File: src/rtl/snake_body_streamer_pkg.sv
// Shared types and tile helpers for the snake body streamer.
// Directions are 2-bit codes; reversing a heading only flips bit 0.
package snake_body_streamer_pkg;

  typedef enum logic [1:0] {
    DIR_RIGHT = 2'd0,
    DIR_LEFT  = 2'd1,
    DIR_DOWN  = 2'd2,
    DIR_UP    = 2'd3
  } dir_t;

  typedef enum logic {
    ST_STREAM = 1'b0,
    ST_UPDATE = 1'b1
  } state_t;

  typedef struct packed {
    logic [4:0] x;
    logic [3:0] y;
  } tile_t;

  localparam int GAME_WIDTH  = 18;
  localparam int GAME_HEIGHT = 13;
  localparam logic [4:0] WALL_X = 5'(GAME_WIDTH + 1);
  localparam logic [3:0] WALL_Y = 4'(GAME_HEIGHT + 1);

  function automatic dir_t dir_reverse(input dir_t d);
    return dir_t'({d[1], ~d[0]});
  endfunction

  // Border tiles (0 and WIDTH+1 / HEIGHT+1) are representable, so no wrap is needed.
  function automatic tile_t tile_step(input logic [4:0] x, input logic [3:0] y, input dir_t d);
    tile_t t;
    t.x = x;
    t.y = y;
    case (d)
      DIR_RIGHT: t.x = x + 5'd1;
      DIR_LEFT:  t.x = x - 5'd1;
      DIR_DOWN:  t.y = y + 4'd1;
      DIR_UP:    t.y = y - 4'd1;
    endcase
    return t;
  endfunction

endpackage

File: src/rtl/snake_dir_ring.sv
// Ring of per-segment directions: one synchronous write port, one asynchronous read port.
// Each cell resets to its initial-body value so the snake is valid straight out of reset.
module snake_dir_ring
  import snake_body_streamer_pkg::*;
#(
  parameter int MAX_LEN  = 32,
  parameter int INIT_LEN = 3,
  localparam int AW      = $clog2(MAX_LEN)
) (
  input  logic          clk,
  input  logic          rst,
  input  logic          we,
  input  logic [AW-1:0] waddr,
  input  dir_t          wdata,
  input  logic [AW-1:0] raddr,
  output dir_t          rdata
);

  logic [1:0] cells [MAX_LEN];

  generate
    for (genvar gi = 0; gi < MAX_LEN; gi++) begin : g_cell
      localparam dir_t RST_VAL = (gi < INIT_LEN - 1) ? DIR_LEFT : DIR_RIGHT;
      dir_t cell_reg;

      always_ff @(posedge clk) begin
        if (rst) begin
          cell_reg <= RST_VAL;
        end else if (we && (waddr == AW'(gi))) begin
          cell_reg <= wdata;
        end
      end

      assign cells[gi] = cell_reg;
    end
  endgenerate

  assign rdata = dir_t'(cells[raddr]);

endmodule

File: src/rtl/snake_body_streamer.sv
// Owns the snake body and streams it head-to-tail, one segment per clock, forever.
// A latched move is checked against one full pass of the stream, then applied in a one-cycle UPDATE.
module snake_body_streamer
  import snake_body_streamer_pkg::*;
#(
  parameter int MAX_LEN  = 32,
  parameter int INIT_LEN = 3,
  parameter int INIT_X   = 4,
  parameter int INIT_Y   = 7
) (
  input  logic       clk,
  input  logic       rst,
  input  logic       step_valid,
  input  logic [1:0] step_dir,
  input  logic       step_grow,
  output logic       step_ready,
  output logic [4:0] head_x,
  output logic [3:0] head_y,
  output logic [5:0] length,
  output logic [4:0] snake_x,
  output logic [3:0] snake_y,
  output logic [1:0] snake_dir,
  output logic       snake_first,
  output logic       snake_last,
  output logic       snake_valid,
  output logic       failure,
  output logic       success
);

  localparam int AW = $clog2(MAX_LEN);
  localparam tile_t INIT_HEAD = '{x: 5'(INIT_X), y: 4'(INIT_Y)};

  state_t        state_reg, state_next;
  tile_t         head_reg, cur_reg, nh;
  logic [5:0]    len_reg, k_reg;
  logic [AW-1:0] head_ptr_reg, rd_addr, wr_addr;
  dir_t          seg_dir, eff_dir, pdir_reg, wr_dir;

  logic       pend_reg, armed_reg, pgrow_reg, hit_reg;
  logic       ready_reg, failure_reg, success_reg;
  logic [4:0] sx_reg;
  logic [3:0] sy_reg;
  dir_t       sdir_reg;
  logic       sfirst_reg, slast_reg, svalid_reg;

  logic is_first, is_last, accept, arm_now, seg_hit, wall, illegal;
  logic emit, do_update, move_ok;

  snake_dir_ring #(.MAX_LEN(MAX_LEN), .INIT_LEN(INIT_LEN)) u_ring (
    .clk   (clk),
    .rst   (rst),
    .we    (move_ok),
    .waddr (wr_addr),
    .wdata (wr_dir),
    .raddr (rd_addr),
    .rdata (seg_dir)
  );

  assign rd_addr  = head_ptr_reg + k_reg[AW-1:0];
  assign wr_addr  = head_ptr_reg - AW'(1);
  assign wr_dir   = dir_reverse(pdir_reg);
  assign is_first = (k_reg == 6'd0);
  assign is_last  = (k_reg == len_reg - 6'd1);
  assign accept   = step_valid && ready_reg;

  // The check pass begins on the first head emission seen with a move already latched;
  // at that moment the ring read returns the head's own direction, used for reversal.
  assign arm_now = (state_reg == ST_STREAM) && is_first && pend_reg && !armed_reg;
  assign eff_dir = (pdir_reg == seg_dir) ? dir_reverse(seg_dir) : pdir_reg;

  assign nh      = tile_step(head_reg.x, head_reg.y, pdir_reg);
  assign seg_hit = armed_reg && !is_first && (cur_reg == nh) && !(is_last && !pgrow_reg);
  assign wall    = (nh.x == 5'd0) || (nh.x == WALL_X) || (nh.y == 4'd0) || (nh.y == WALL_Y);
  assign illegal = hit_reg || wall;

  always_ff @(posedge clk) begin
    if (rst) state_reg <= ST_STREAM;
    else     state_reg <= state_next;
  end

  always_comb begin
    state_next = state_reg;
    case (state_reg)
      ST_STREAM: if (is_last && armed_reg) state_next = ST_UPDATE;
      ST_UPDATE: state_next = ST_STREAM;
    endcase
  end

  always_comb begin
    emit      = (state_reg == ST_STREAM);
    do_update = (state_reg == ST_UPDATE);
    move_ok   = do_update && !illegal;
  end

  always_ff @(posedge clk) begin
    if (rst) begin
      head_reg     <= INIT_HEAD;
      cur_reg      <= INIT_HEAD;
      len_reg      <= 6'(INIT_LEN);
      k_reg        <= 6'd0;
      head_ptr_reg <= '0;
      pend_reg     <= 1'b0;
      armed_reg    <= 1'b0;
      pdir_reg     <= DIR_RIGHT;
      pgrow_reg    <= 1'b0;
      hit_reg      <= 1'b0;
      ready_reg    <= 1'b1;
      failure_reg  <= 1'b0;
      success_reg  <= 1'b0;
      sx_reg       <= 5'd0;
      sy_reg       <= 4'd0;
      sdir_reg     <= DIR_RIGHT;
      sfirst_reg   <= 1'b0;
      slast_reg    <= 1'b0;
      svalid_reg   <= 1'b0;
    end else begin
      if (accept) begin
        pend_reg  <= 1'b1;
        pdir_reg  <= dir_t'(step_dir);
        pgrow_reg <= step_grow;
        ready_reg <= 1'b0;
      end

      if (emit) begin
        sx_reg     <= cur_reg.x;
        sy_reg     <= cur_reg.y;
        sdir_reg   <= seg_dir;
        sfirst_reg <= is_first;
        slast_reg  <= is_last;
        svalid_reg <= 1'b1;
        if (is_last) begin
          k_reg   <= 6'd0;
          cur_reg <= head_reg;
        end else begin
          k_reg   <= k_reg + 6'd1;
          cur_reg <= tile_step(cur_reg.x, cur_reg.y, seg_dir);
        end
        if (arm_now) begin
          armed_reg <= 1'b1;
          pdir_reg  <= eff_dir;
          hit_reg   <= 1'b0;
        end else if (armed_reg) begin
          hit_reg <= hit_reg || seg_hit;
        end
      end

      if (do_update) begin
        svalid_reg <= 1'b0;
        sfirst_reg <= 1'b0;
        slast_reg  <= 1'b0;
        pend_reg   <= 1'b0;
        armed_reg  <= 1'b0;
        hit_reg    <= 1'b0;
        if (illegal) begin
          failure_reg <= 1'b1;
        end else begin
          head_ptr_reg <= wr_addr;
          head_reg     <= nh;
          cur_reg      <= nh;
          if (pgrow_reg && (len_reg < 6'(MAX_LEN))) begin
            len_reg <= len_reg + 6'd1;
            if (len_reg == 6'(MAX_LEN - 1)) success_reg <= 1'b1;
          end
          ready_reg <= !(pgrow_reg && (len_reg == 6'(MAX_LEN - 1)));
        end
      end
    end
  end

  assign step_ready  = ready_reg;
  assign head_x      = head_reg.x;
  assign head_y      = head_reg.y;
  assign length      = len_reg;
  assign snake_x     = sx_reg;
  assign snake_y     = sy_reg;
  assign snake_dir   = sdir_reg;
  assign snake_first = sfirst_reg;
  assign snake_last  = slast_reg;
  assign snake_valid = svalid_reg;
  assign failure     = failure_reg;
  assign success     = success_reg;

endmodule

File: config.mk
export PLATFORM = asap7
export DESIGN_NAME = snake_body_streamer
export DESIGN_NICKNAME = d
export VERILOG_FILES = /design/src/rtl/snake_body_streamer_pkg.sv /design/src/rtl/snake_dir_ring.sv /design/src/rtl/snake_body_streamer.sv
export SDC_FILE = /design/constraint.sdc
export NUM_CORES = 1
export LEC_CHECK = 0
export ABC_AREA = 1
export BUFFER_PORTS_ARGS = -buffer_cell BUFx4_ASAP7_75t_R
export CORE_AREA = 1 1 21.2 21.4
export CORNER = BC
export DETAILED_ROUTE_END_ITERATION = 7
export DIE_AREA = 0 0 22.2 22.4
export GPL_TIMING_DRIVEN = 0
export PLACE_DENSITY_LB_ADDON = 0.15
export SYNTH_ARGS = -nofsm -noshare
export SYNTH_HDL_FRONTEND = slang
export SYNTH_SLANG_ARGS = --single-unit
File: constraint.sdc
# times in ps, capacitances in fF
create_clock -name clk -period 500 [get_ports clk]
set_input_delay 100 -clock clk [delete_from_list [all_inputs] [get_ports clk]]
set_output_delay 100 -clock clk [all_outputs]
set_load 0.5 [all_outputs]
# --- Yosys cells after proc, flatten, opt, wreduce, memory -nomap -nowiden ---
# Index checks and enable logic that the tools add are counted.
totals:
  reg_bits: 123
  input_bits: 6
  output_inout_bits: 32
classes:
  n_addsub: 13
  n_lt_le_gt_ge: 2
  n_eq_ne: 44
  muxes: 21
  bitwise: 5
  n_reduce_logical: 67
ops:
  columns: ["op", "n"]
  rows:
  - ["5-bit == test (second input constant)", 17]
  - ["1-bit logical AND", 44]
  - ["5-bit by 4-bit == test with 1-bit output (second input constant)", 8]
  - ["9-bit 2-to-1 mux", 4]
  - ["5-bit by 3-bit == test with 1-bit output (second input constant)", 4]
  - ["5-bit one-hot mux with 2 select lines", 2]
  - ["4-bit one-hot mux with 2 select lines", 2]
  - ["5-bit by 1-bit subtractor with 5-bit output (second input constant)", 3]
  - ["6-bit by 1-bit adder with 6-bit output (second input constant)", 2]
  - ["2-bit 2-to-1 mux", 6]
  - ["5-bit by 1-bit adder with 5-bit output (second input constant)", 2]
  - ["2-bit binary-select mux with 5-bit select", 1]
  - ["5-bit by 2-bit == test with 1-bit output (second input constant)", 2]
  - ["5-bit logical NOT", 2]
  - ["9-bit == test", 1]
  - ["4-bit by 1-bit adder with 4-bit output (second input constant)", 2]
  - ["2-bit == test (second input constant)", 4]
  - ["4-bit by 1-bit subtractor with 4-bit output (second input constant)", 2]
  - ["6-bit by 5-bit == test with 1-bit output (second input constant)", 1]
  - ["6-bit == test", 1]
  - ["6-bit >= comparator (second input constant)", 1]
  - ["1-bit logical NOT", 6]
  - ["6-bit logical NOT", 1]
  - ["6-bit < comparator (second input constant)", 1]
  - ["other kinds (20)", 33]

# --- Logic depth before layout (Yosys ltp) ---
# Gate-level depths: netlist of run 1.
logic_depth:
  word_depth: 11
  mapped_depth: 21
  depth_no_buf: 20

# --- Cells and area by module ---
# Synthesis of run 1 repeated with hierarchy kept, for this count alone.
hier_totals:
  hier_cells: 1021
  hier_area_um2: 123.332
by_module_without_submodules:
  columns: ["module", "instances", "cells_per_inst", "area_each_um2"]
  rows:
  - ["snake_dir_ring", 1, 536, 63.802]
  - ["snake_body_streamer", 1, 485, 59.530]

# --- Worst setup path after synthesis of run 1 ---
# Ideal clock, no wire load.
synth_path:
  path_type: "register to register"
  startpoint: "reg head_ptr_reg[0]"
  endpoint: "reg cur_reg[2] in the netlist's numbering"
  setup_time_ps: 15.2
  arrival_ps: 388.3
  required_ps: 484.8
  setup_slack_ps: 96.5
  path_stages_with_launch: 20
  path_buffers: 2
  period_less_slack_ps: 403.5
  path_cell_list: "DFFHQNx1 > BUFx6f > NOR2x1 > INVx1 > FAx1 > INVx1 > BUFx2 > AOI21x1 > NAND2x1 > AOI21x1 > OAI21x1 > AOI21x1 > NOR2x2 > NOR2x1 > FAx1 > OA21x2 > OA21x2 > XOR2x2 > AO21x1 > AO21x1"
synth_via:
  elab_chain_len: 11
  word_cells_on_any_way: 12
  cone_classes: "add/sub (1); eq/ne (2); mux (8); bitwise (1)"
synth_lines:
  columns: ["element", "line_no", "text"]
  rows:
  - ["start: declaration", "snake_body_streamer.sv:36", "logic [AW-1:0] head_ptr_reg, rd_addr, wr_addr;"]
  - ["start signal: assignment", "snake_body_streamer.sv:157", "head_ptr_reg <= wr_addr;"]
  - ["5-bit adder *", "snake_body_streamer.sv:59", "assign rd_addr = head_ptr_reg + k_reg[AW-1:0];"]
  - ["5-bit inverter with 6-bit output (not written as such) *", "snake_dir_ring.sv:38", "assign rdata = dir_t'(cells[raddr]);"]
  - ["2-bit binary-select mux with 5-bit select *", "snake_dir_ring.sv:38", null]
  - ["2-bit 2-to-1 mux (not written as such) * (2 in series)", "snake_dir_ring.sv:38", null]
  - ["2-bit == test", "snake_body_streamer_pkg.sv:36", "case (d)"]
  - ["4-bit one-hot mux with 2 select lines *", "snake_body_streamer_pkg.sv:36", null]
  - ["9-bit 2-to-1 mux *", "snake_body_streamer.sv:131", "if (is_last) begin"]
  - ["9-bit 2-to-1 mux *", "snake_body_streamer.sv:124", "if (emit) begin"]
  - ["9-bit 2-to-1 mux", "snake_body_streamer.sv:154", "if (illegal) begin"]
  - ["9-bit 2-to-1 mux *", "snake_body_streamer.sv:147", "if (do_update) begin"]
  - ["end signal: assignment", "snake_body_streamer.sv:133", "cur_reg <= head_reg;"]
  - ["end signal: assignment", "snake_body_streamer.sv:136", "cur_reg <= tile_step(cur_reg.x, cur_reg.y, seg_dir);"]
  - ["end signal: assignment", "snake_body_streamer.sv:159", "cur_reg <= nh;"]
  - ["end: declaration", "snake_body_streamer.sv:34", "tile_t head_reg, cur_reg, nh;"]
# Mark *: on every way between the ends. The rest lies on a longest branch, timed or not. The select of a mux whose other input is x is not followed.
# A chain may end at the register's enable or synchronous reset.

# --- Worst setup path in the final report of run 1 ---
layout_path:
  startpoint: "reg head_ptr_reg[0]"
  endpoint: "reg cur_reg[3] in the netlist's numbering"
# The elaborated chain is that of the path after synthesis.

==> results of run 1 <==
## cell usage in the layout (no fill, tap or decap), drive strengths merged
master,count
NAND2,93
NOR3,2
OA211,5
OR2,1
OAI22,5
DFFHQN,123
BUF,136
AND5,1
XNOR2,9
AOI21,134
OA21,120
OAI21,54
AO22,3
OR4,8
NOR2,50
AND2,24
AND3,70
XOR2,36
AOI22,2
AND4,15
OR5,4
INV,128
FA,6
AO21,32
AO221,3
OR3,1
AO32,2
AOI211,1
## path summary, 6_finish.rpt
path                                       end  slack, ps                          from
hold / removal    u_ring.g_cell[0].cell_reg[0]         37  u_ring.g_cell[0].cell_reg[0]
hold reg to reg   u_ring.g_cell[0].cell_reg[0]         37  u_ring.g_cell[0].cell_reg[0]
setup / recovery                    cur_reg[3]         32               head_ptr_reg[0]
setup reg to reg                    cur_reg[3]         32               head_ptr_reg[0]
## power breakdown
group	internal (mW)	switching [mW]
Clock	0.332	0.172
Sequential	0.413	0.0173
Combinational	0.208	0.289
## synthesized netlist by cell type, types with 4 or more instances
library cell / n
XOR2x2: 33
NAND2x1: 91
AND3x1: 70
AOI21x1: 134
INVx1: 113
AO21x1: 32
BUFx4f: 5
OAI21x1: 54
AND2x2: 22
OA21x2: 120
FAx1: 6
NOR2x1: 43
OR4x1: 8
AND4x1: 14
OA211x2: 5
BUFx3: 11
XNOR2x2: 8
BUFx2: 47
BUFx6f: 10
OAI22x1: 5
OR5x1: 4
NOR2x2: 7
INVx2: 7
DFFHQNx1: 123
## layer usage
layer | GRT usage [%] | share of wire [%] | wire [microns] | up-vias
M7 | 0 | 0 | 0 | -
M6 | 0 | 0 | 0 | 0
M5 | 1.74 | 1.6 | 54 | 0
M4 | 1.74 | 4.3 | 141 | 43
M3 | 16.1 | 49 | 1620 | 274
M2 | 20.0 | 45 | 1460 | 5029
M1 | - | - | - | 3427
## final cells by class
class,count,area [sq um]
well taps,150,4.37
flip-flops and latches,123,35.9
clock buffers,27,5.80
inverters,123,5.60
repair buffers,36,3.67
fillers,2037,273
multi-input cells,681,73.1
plain buffers,73,6.43
clock inverters,5,0.394
## stage by stage
stage	util (%)	setup slack [ps]	area, sq um
global placement	31.6	36.7	129
detailed placement	31.6	36.9	129
CTS	33.2	37.6	135
finish	33.2	32.0	135
global route	33.2	12.7	135
floorplan	-	96.5	121
## logic make-up after synthesis
kind of cell	count (synthesis)	synth area share [%]
flops	123	29.6
buf+inv	196	9.94
xor+xnor	45	6.01
simple gates	269	20.5
fa+ha+maj	6	1.01
compound gates	361	32.9
## worst register-to-register path, delay by kind of cell, from the launching register on
kind | cells | stage delay [ps]
fa+ha+maj | 2 | 74
flops | 1 | 38
buf+inv | 4 | 123
xor+xnor | 1 | 25
simple gates | 6 | 91
compound gates | 7 | 102
==> flow_summary.json, run 1 <==
{
  "cts_setup_buffers": 0,
  "peakVddDrop_mv": 2.77,
  "ys_ff_latch": 123,
  "critical_path.top_delay_family": "buffers and inverters",
  "path_class": "register to register",
  "grt-ovfl-total": 0,
  "cts.path.max_buffers": 2,
  "worst-path-buf-inv": 4,
  "totalNegativeSetupSlack_ps": 0,
  "fmax_mhz": 2140,
  "crit_cells": 20,
  "ctsResizeCount": 0,
  "drv_slew": 0,
  "place_congestion": 0.597,
  "syn_area_sq_um": 121,
  "cp_common_cell": "AOI21x1",
  "hold_path.class": "register to register",
  "status": "finished, final reports clean",
  "fin_nets": 1067,
  "cts.reportedPaths.clkPinSlew_ps": 11,
  "drt_iter0_markers": 107,
  "port-buffer-count": 36,
  "synth_largest_area_cell": "DFFHQNx1",
  "via_count": 8773,
  "path_cells": "BUFx6f, NOR2x1, INVx1, FAx1, INVx1, BUFx2, AOI21x1, NAND2x1, AOI21x1, OAI21x1, AOI21x1, NOR2x2, NOR2x1, FAx1, NOR2x1, AO21x1, NAND2x1, XNOR2x2, AO21x1, AOI21x1",
  "dr.pass1.iters": 4,
  "rows": 75,
  "clkSinkCount": 123,
  "startpoint_type": "register",
  "finalWirelength_microns": 3280,
  "cts_hold_buf": 0,
  "hold_viol_final": 0,
  "drive_gt1_share_pct": 33.0,
  "postSynthAreaPerCell_sq_um": 0.121,
  "min_period_over_period_pct": 93.6,
  "p_leak_nw": 90.3,
  "die-area_sq_um": 497,
  "track_usage_pct": 8.14,
  "place_hpwl_microns": 2460,
  "coreArea_sq_um": 408,
  "layout.cells.non_filler": 1218,
  "holdPathStages": 1,
  "start_util_pct": 29.7,
  "ys_async_sr_fraction_pct": 0,
  "remaining_drc_errors": 0,
  "required_ps": 551,
  "cts_root_buf": "BUFx4",
  "diodes": 0,
  "die_w_microns": 22.2,
  "tightest_slew_ps": 76.6,
  "vias_per_cell": 7.20,
  "die_y_microns": 22.4,
  "postRouteAntennaNets": 0,
  "rsz0062_at_grt": "no",
  "slew-limit-headroom_pct": 76.1,
  "yosys_warnings": 1,
  "finalPower_mw": 1.43,
  "wl_per_cell_microns": 2.69,
  "cts_buffers": 17,
  "synth_top_flop_cell": "DFFHQNx1",
  "htree_levels": 4,
  "arrival_ps": 519,
  "netlist-cell-type-count": 40,
  "clk_latency_ps": 68,
  "syn-num-nets": 1012,
  "finClkSkew_ps": 9.39,
  "path_max_fanout": 10,
  "cpMaxStageDelayCell": "INVx1",
  "post-route-min-period_ps": 468,
  "max_stage_delay_ps": 47,
  "ioPinCount": 38,
  "first_global_vias": 7823,
  "end_kind": "register",
  "synth_seq_area_share_pct": 29.6,
  "largest_reg_flops": 64,
  "grt_pass1_wl_microns": 4810,
  "syn_to_final_growth_pct": 11.8,
  "power_per_cell_area_mw_per_mm2": 10600,
  "finalSetupViolations": 0,
  "synth_cells": 1000,
  "grt_max_degree": 17,
  "cts_tree": "done",
  "maxCapViolations": 0,
  "dp.cells": 1186,
  "whs_ps": 36.6,
  "reg2regPathDepth": 20,
  "synthTopCellsByArea": "DFFHQNx1, AOI21x1, OA21x2",
  "synth_top_area_share_pct": 29.6
}
(Power assumes the default switching activity.)
==> inputs of run 2 (changes only) <==
BUFFER_PORTS_ARGS = -buffer_cell BUFx2_ASAP7_75t_R   (was -buffer_cell BUFx4_ASAP7_75t_R)
CAP_MARGIN = 30   (was not set)
clock period = 560 ps   (was 500 ps; I/O delays follow)
==> flow_summary.json, run 2 (synthesis gave the netlist of run 1 again) <==
{
  "place_hpwl_microns": 2460,
  "arrival_ps": 518,
  "critical_path.top_delay_family": "compound AO/OA/AOI/OAI gates",
  "grt_max_degree": 17,
  "ctsResizeCount": 0,
  "diodes": 0,
  "track_usage_pct": 8.12,
  "p_leak_nw": 88.6,
  "cts_hold_buf": 0,
  "path_cells": "BUFx6f, NOR2x1, INVx1, FAx1, INVx1, BUFx2, AOI21x1, NAND2x1, AOI21x1, OAI21x1, AOI21x1, NOR2x2, NOR2x1, FAx1, OA21x2, OA21x2, XOR2x2, AO21x1, AO21x1",
  "rsz0062_at_grt": "no",
  "htree_levels": 4,
  "min_period_over_period_pct": 82.8,
  "drive_gt1_share_pct": 32.9,
  "fmax_mhz": 2160,
  "dp_slack_ps": 96.9,
  "ioPinCount": 38,
  "die_y_microns": 22.4,
  "final_cell_mix": "AOI21x1, DFFHQNx1, OA21x2",
  "hold_end": "u_ring.g_cell[1].cell_reg[0]",
  "first_global_vias": 7905,
  "r2r_setup_slack_ps": 96,
  "die_w_microns": 22.2,
  "rr_endpoint": "cur_reg[2]",
  "power_per_cell_area_mw_per_mm2": 9440,
  "wl_m4_microns": 145,
  "dp.cells": 1186,
  "whs_ps": 37.0,
  "path_class": "register to register",
  "start_util_pct": 29.7,
  "post-route-min-period_ps": 464,
  "reg2reg_from": "k_reg[0]",
  "required_ps": 614,
  "totalNegativeSetupSlack_ps": 0,
  "cts_tree": "done",
  "syn_to_final_growth_pct": 10.8,
  "grt_pass1_wl_microns": 4810,
  "hold_path.class": "register to register",
  "wl_m2_microns": 1450,
  "remaining_drc_errors": 0,
  "cts_buffers": 17,
  "cts.path.max_buffers": 2,
  "holdPathStages": 1,
  "grt-ovfl-total": 0,
  "rows": 75,
  "crit_cells": 19,
  "max_stage_delay_ps": 47,
  "layout_setup_ws_ps": 96.4,
  "drt_iter0_markers": 75,
  "layout.cells.non_filler": 1217,
  "mostFrequentLayoutCell": "AOI21x1",
  "finalWirelength_microns": 3280,
  "cp_common_cell": "AOI21x1",
  "maxCapViolations": 0,
  "coreArea_sq_um": 408,
  "dr_wl_m3_microns": 1640,
  "hold_viol_final": 0,
  "drv_slew": 0,
  "tightest_slew_ps": 77.1,
  "cts_setup_buffers": 0,
  "dr.pass1.iters": 2,
  "finalSetupViolations": 0,
  "end_kind": "register",
  "cpMaxStageDelayCell": "BUFx2",
  "port-buffer-count": 36,
  "utilization_pct": 32.9,
  "vias_per_cell": 7.22,
  "cts_root_buf": "BUFx4",
  "clkSinkCount": 123,
  "reg2regPathDepth": 19,
  "via_count": 8790,
  "peakVddDrop_mv": 2.53,
  "fin_nets": 1067,
  "min_from": "u_ring.g_cell[1].cell_reg[0]",
  "wl_per_cell_microns": 2.70,
  "die-area_sq_um": 497,
  "finClkSkew_ps": 5.32,
  "postRouteAntennaNets": 0,
  "largest_reg_flops": 64,
  "slew-limit-headroom_pct": 75.9,
  "path_max_fanout": 10,
  "clk_latency_ps": 65,
  "fill_cells": 1997,
  "worst-path-buf-inv": 4,
  "cts.reportedPaths.clkPinSlew_ps": 13,
  "place_congestion": 0.590,
  "status": "finished, final reports clean",
  "startpoint_type": "register"
}
run 2: cell count changes in the layout (fill, tap and decap cells not counted):
cell	before	now
BUFx4f	8	6
BUFx12	3	5
INVx6	0	1
BUFx4	37	1
INVx3	5	4
BUFx24	3	2
BUFx2	48	84
run 2: worst max-delay path by stage:
stage,startpoint,to,slack [ps]
after global placement,k_reg[0],cur_reg[8],100
after floorplan,head_ptr_reg[0],cur_reg[2],156
after CTS,k_reg[0],cur_reg[2],96
final,k_reg[0],cur_reg[2],96
after global routing,k_reg[0],cur_reg[3],79
after detailed placement,k_reg[0],cur_reg[2],97
run 2: final cells by class:
cell class,instances,area (sq um),share of cell area [%]
inverter,123,5.60,4.18
clock buffer,26,5.60,4.18
timing repair buffer,36,2.62,1.96
tap,150,4.37,3.26
clock inverter,5,0.437,0.326
sequential,123,35.9,26.8
buffer,73,6.43,4.80
multi-input combinational,681,73.1,54.6
run 2: report_power, final:
part,switching (mW),total [mW],internal (mW)
sequential,0.0151,0.384,0.369
combinational,0.260,0.440,0.180
clock,0.154,0.442,0.288
run 2: worst register-to-register path: stages, from the launching register on:
cell	delay, ps
DFFHQNx1	39
BUFx6f	17
NOR2x1	13
INVx1	11
FAx1	43
INVx1	46
BUFx2	49
AOI21x1	17
NAND2x1	12
AOI21x1	12
OAI21x1	16
AOI21x1	14
NOR2x2	21
NOR2x1	21
FAx1	29
OA21x2	25
OA21x2	17
XOR2x2	24
AO21x1	13
AO21x1	13
run 2: stage by stage:
step	total power, mW	instance area (sq um)
detailed placement	0.835	128
global route	1.30	134
finish	1.27	134
global placement	0.835	128
CTS	1.28	134
floorplan	0.773	121
run 2: routing by layer:
metal  track usage [%]  share of wire, %  vias to the layer above
M7                   0                 0                        -
M2                19.5                44                     5036
M1                   -                 -                     3427
M4                1.85               4.4                       40
M5                1.64               1.3                        0
M3                16.4                50                      287
M6                   0                 0                        0
==> inputs of run 3 (changes only) <==
clock period = 430 ps   (was 560 ps; I/O delays follow)
==> flow_summary.json, run 3 (synthesis gave the netlist of run 1 again) <==
{
  "layout.cells.non_filler": 1229,
  "cts.reportedPaths.clkPinSlew_ps": 13,
  "startpoint_type": "register",
  "arrival_ps": 466,
  "finalSetupViolations": 0,
  "drt_iter0_markers": 98,
  "final_cell_mix": "AOI21x1, DFFHQNx1, OA21x2",
  "totalNegativeSetupSlack_ps": 0,
  "die-area_sq_um": 497,
  "wl_per_cell_microns": 2.67,
  "cts_buffers": 17,
  "critical_path.top_delay_family": "compound AO/OA/AOI/OAI gates",
  "p_leak_nw": 90.0,
  "place_congestion": 0.590,
  "cp_common_cell": "AOI21x1",
  "via_count": 8869,
  "power_per_cell_area_mw_per_mm2": 12400,
  "cts.path.max_buffers": 2,
  "dr.pass1.iters": 4,
  "ioPinCount": 38,
  "cts_root_buf": "BUFx4",
  "status": "finished, final reports clean",
  "grt_max_degree": 17,
  "rsz0062_at_grt": "no",
  "syn_to_final_growth_pct": 11.8,
  "peakVddDrop_mv": 3.26,
  "hold_viol_final": 0,
  "remaining_drc_errors": 0,
  "die_y_microns": 22.4,
  "finalPower_mw": 1.67,
  "rows": 75,
  "post-route-min-period_ps": 415,
  "cts_tree": "done",
  "path_cells": "BUFx6f, NOR2x1, INVx1, FAx1, BUFx3, BUFx4f, AOI21x1, NAND2x1, AOI21x1, INVx2, AOI21x1, OAI21x1, NAND2x2, NOR2x2, FAx1, INVx1, AO32x1, AOI21x1, OAI21x1, AOI21x1",
  "cpMaxStageDelayCell": "DFFHQNx1",
  "maxCapViolations": 0,
  "largest_reg_flops": 64,
  "drv_slew": 0,
  "dp.cells": 1186,
  "required_ps": 482,
  "utilization_pct": 33.2,
  "tightest_slew_ps": 73.3,
  "min_period_over_period_pct": 96.4,
  "clkSinkCount": 123,
  "htree_levels": 4,
  "port-buffer-count": 36,
  "path_max_fanout": 19,
  "end_kind": "register",
  "fill_cells": 2005,
  "max_stage_delay_ps": 38,
  "finClkSkew_ps": 5.39,
  "hold_path.class": "input port to register",
  "track_usage_pct": 8.12,
  "start_util_pct": 29.7,
  "clk_latency_ps": 65,
  "finalWirelength_microns": 3290,
  "postRouteAntennaNets": 0,
  "drive_gt1_share_pct": 33.7,
  "grt_pass1_wl_microns": 4810,
  "worst-path-buf-inv": 6,
  "coreArea_sq_um": 408,
  "diodes": 0,
  "vias_per_cell": 7.22,
  "place_hpwl_microns": 2460,
  "slew-limit-headroom_pct": 77.1,
  "mostFrequentLayoutCell": "AOI21x1",
  "grt-ovfl-total": 0,
  "path_class": "register to register",
  "fin_nets": 1079,
  "die_w_microns": 22.2,
  "fmax_mhz": 2410,
  "first_global_vias": 7905
}
[run 3: changes by cell type in the layout (fill, tap and decap cells not counted)]
cell    delta
BUFx6f     +2
BUFx3     +13
INVx3      +1
INVx1      -1
BUFx4f     +1
BUFx2      -4
[run 3: metal layers]
| layer | global-route usage (%) | part of all wire [%] | routed length [microns] |
|---|---|---|---|
| M2 | 19.5 | 44 | 1450 |
| M3 | 16.4 | 50 | 1640 |
| M4 | 1.85 | 4.6 | 152 |
| M5 | 1.64 | 1.3 | 43 |
| M6 | 0 | 0 | 0 |
| M7 | 0 | 0 | 0 |
[run 3: area by class of cell]
type                            count  area, sq um  share of cell area, %
Buffer                             72         6.55                   4.84
Clock buffer                       26         5.60                   4.14
Clock inverter                      5        0.437                  0.323
Inverter                          123         5.63                   4.16
Multi-Input combinational cell    681         73.1                   54.0
Sequential cell                   123         35.9                   26.5
Tap cell                          150         4.37                   3.23
Timing Repair Buffer               49         3.76                   2.78
[run 3: where the power goes]
group / switching, mW / internal (mW) / total [mW]
combinational: 0.344 / 0.254 / 0.598
clock: 0.201 / 0.375 / 0.576
sequential: 0.0197 / 0.480 / 0.500
total: 0.564 / 1.11 / 1.67
[run 3: timing repair]
action	in CTS	in global routing
setup endpoints to repair	6	6
setup buffers	1	12
pin swaps	1	3
resized for setup	10	3
hold buffers	0	0
[run 3: path summary, 6_finish.rpt]
path / start / to / slack (ps) / cells after the start
setup / recovery: k_reg[0] / cur_reg[8] / 15 / 20
hold / removal: step_grow / pgrow_reg / 35 / 2
setup reg to reg: k_reg[0] / cur_reg[8] / 15 / 20
hold reg to reg: u_ring.g_cell[1].cell_reg[0] / u_ring.g_cell[1].cell_reg[0] / 37 / 1
[run 3: stage by stage]
step / hold slack, ps / cell area, sq um / setup WS [ps]
finish: 35.5 / 135 / 15.5
global route: 31.5 / 135 / 0.568
detailed placement: 36.9 / 128 / -33.1
CTS: 31.9 / 134 / 1.66
floorplan: 35.2 / 121 / 26.5
global placement: 36.2 / 128 / -30.3
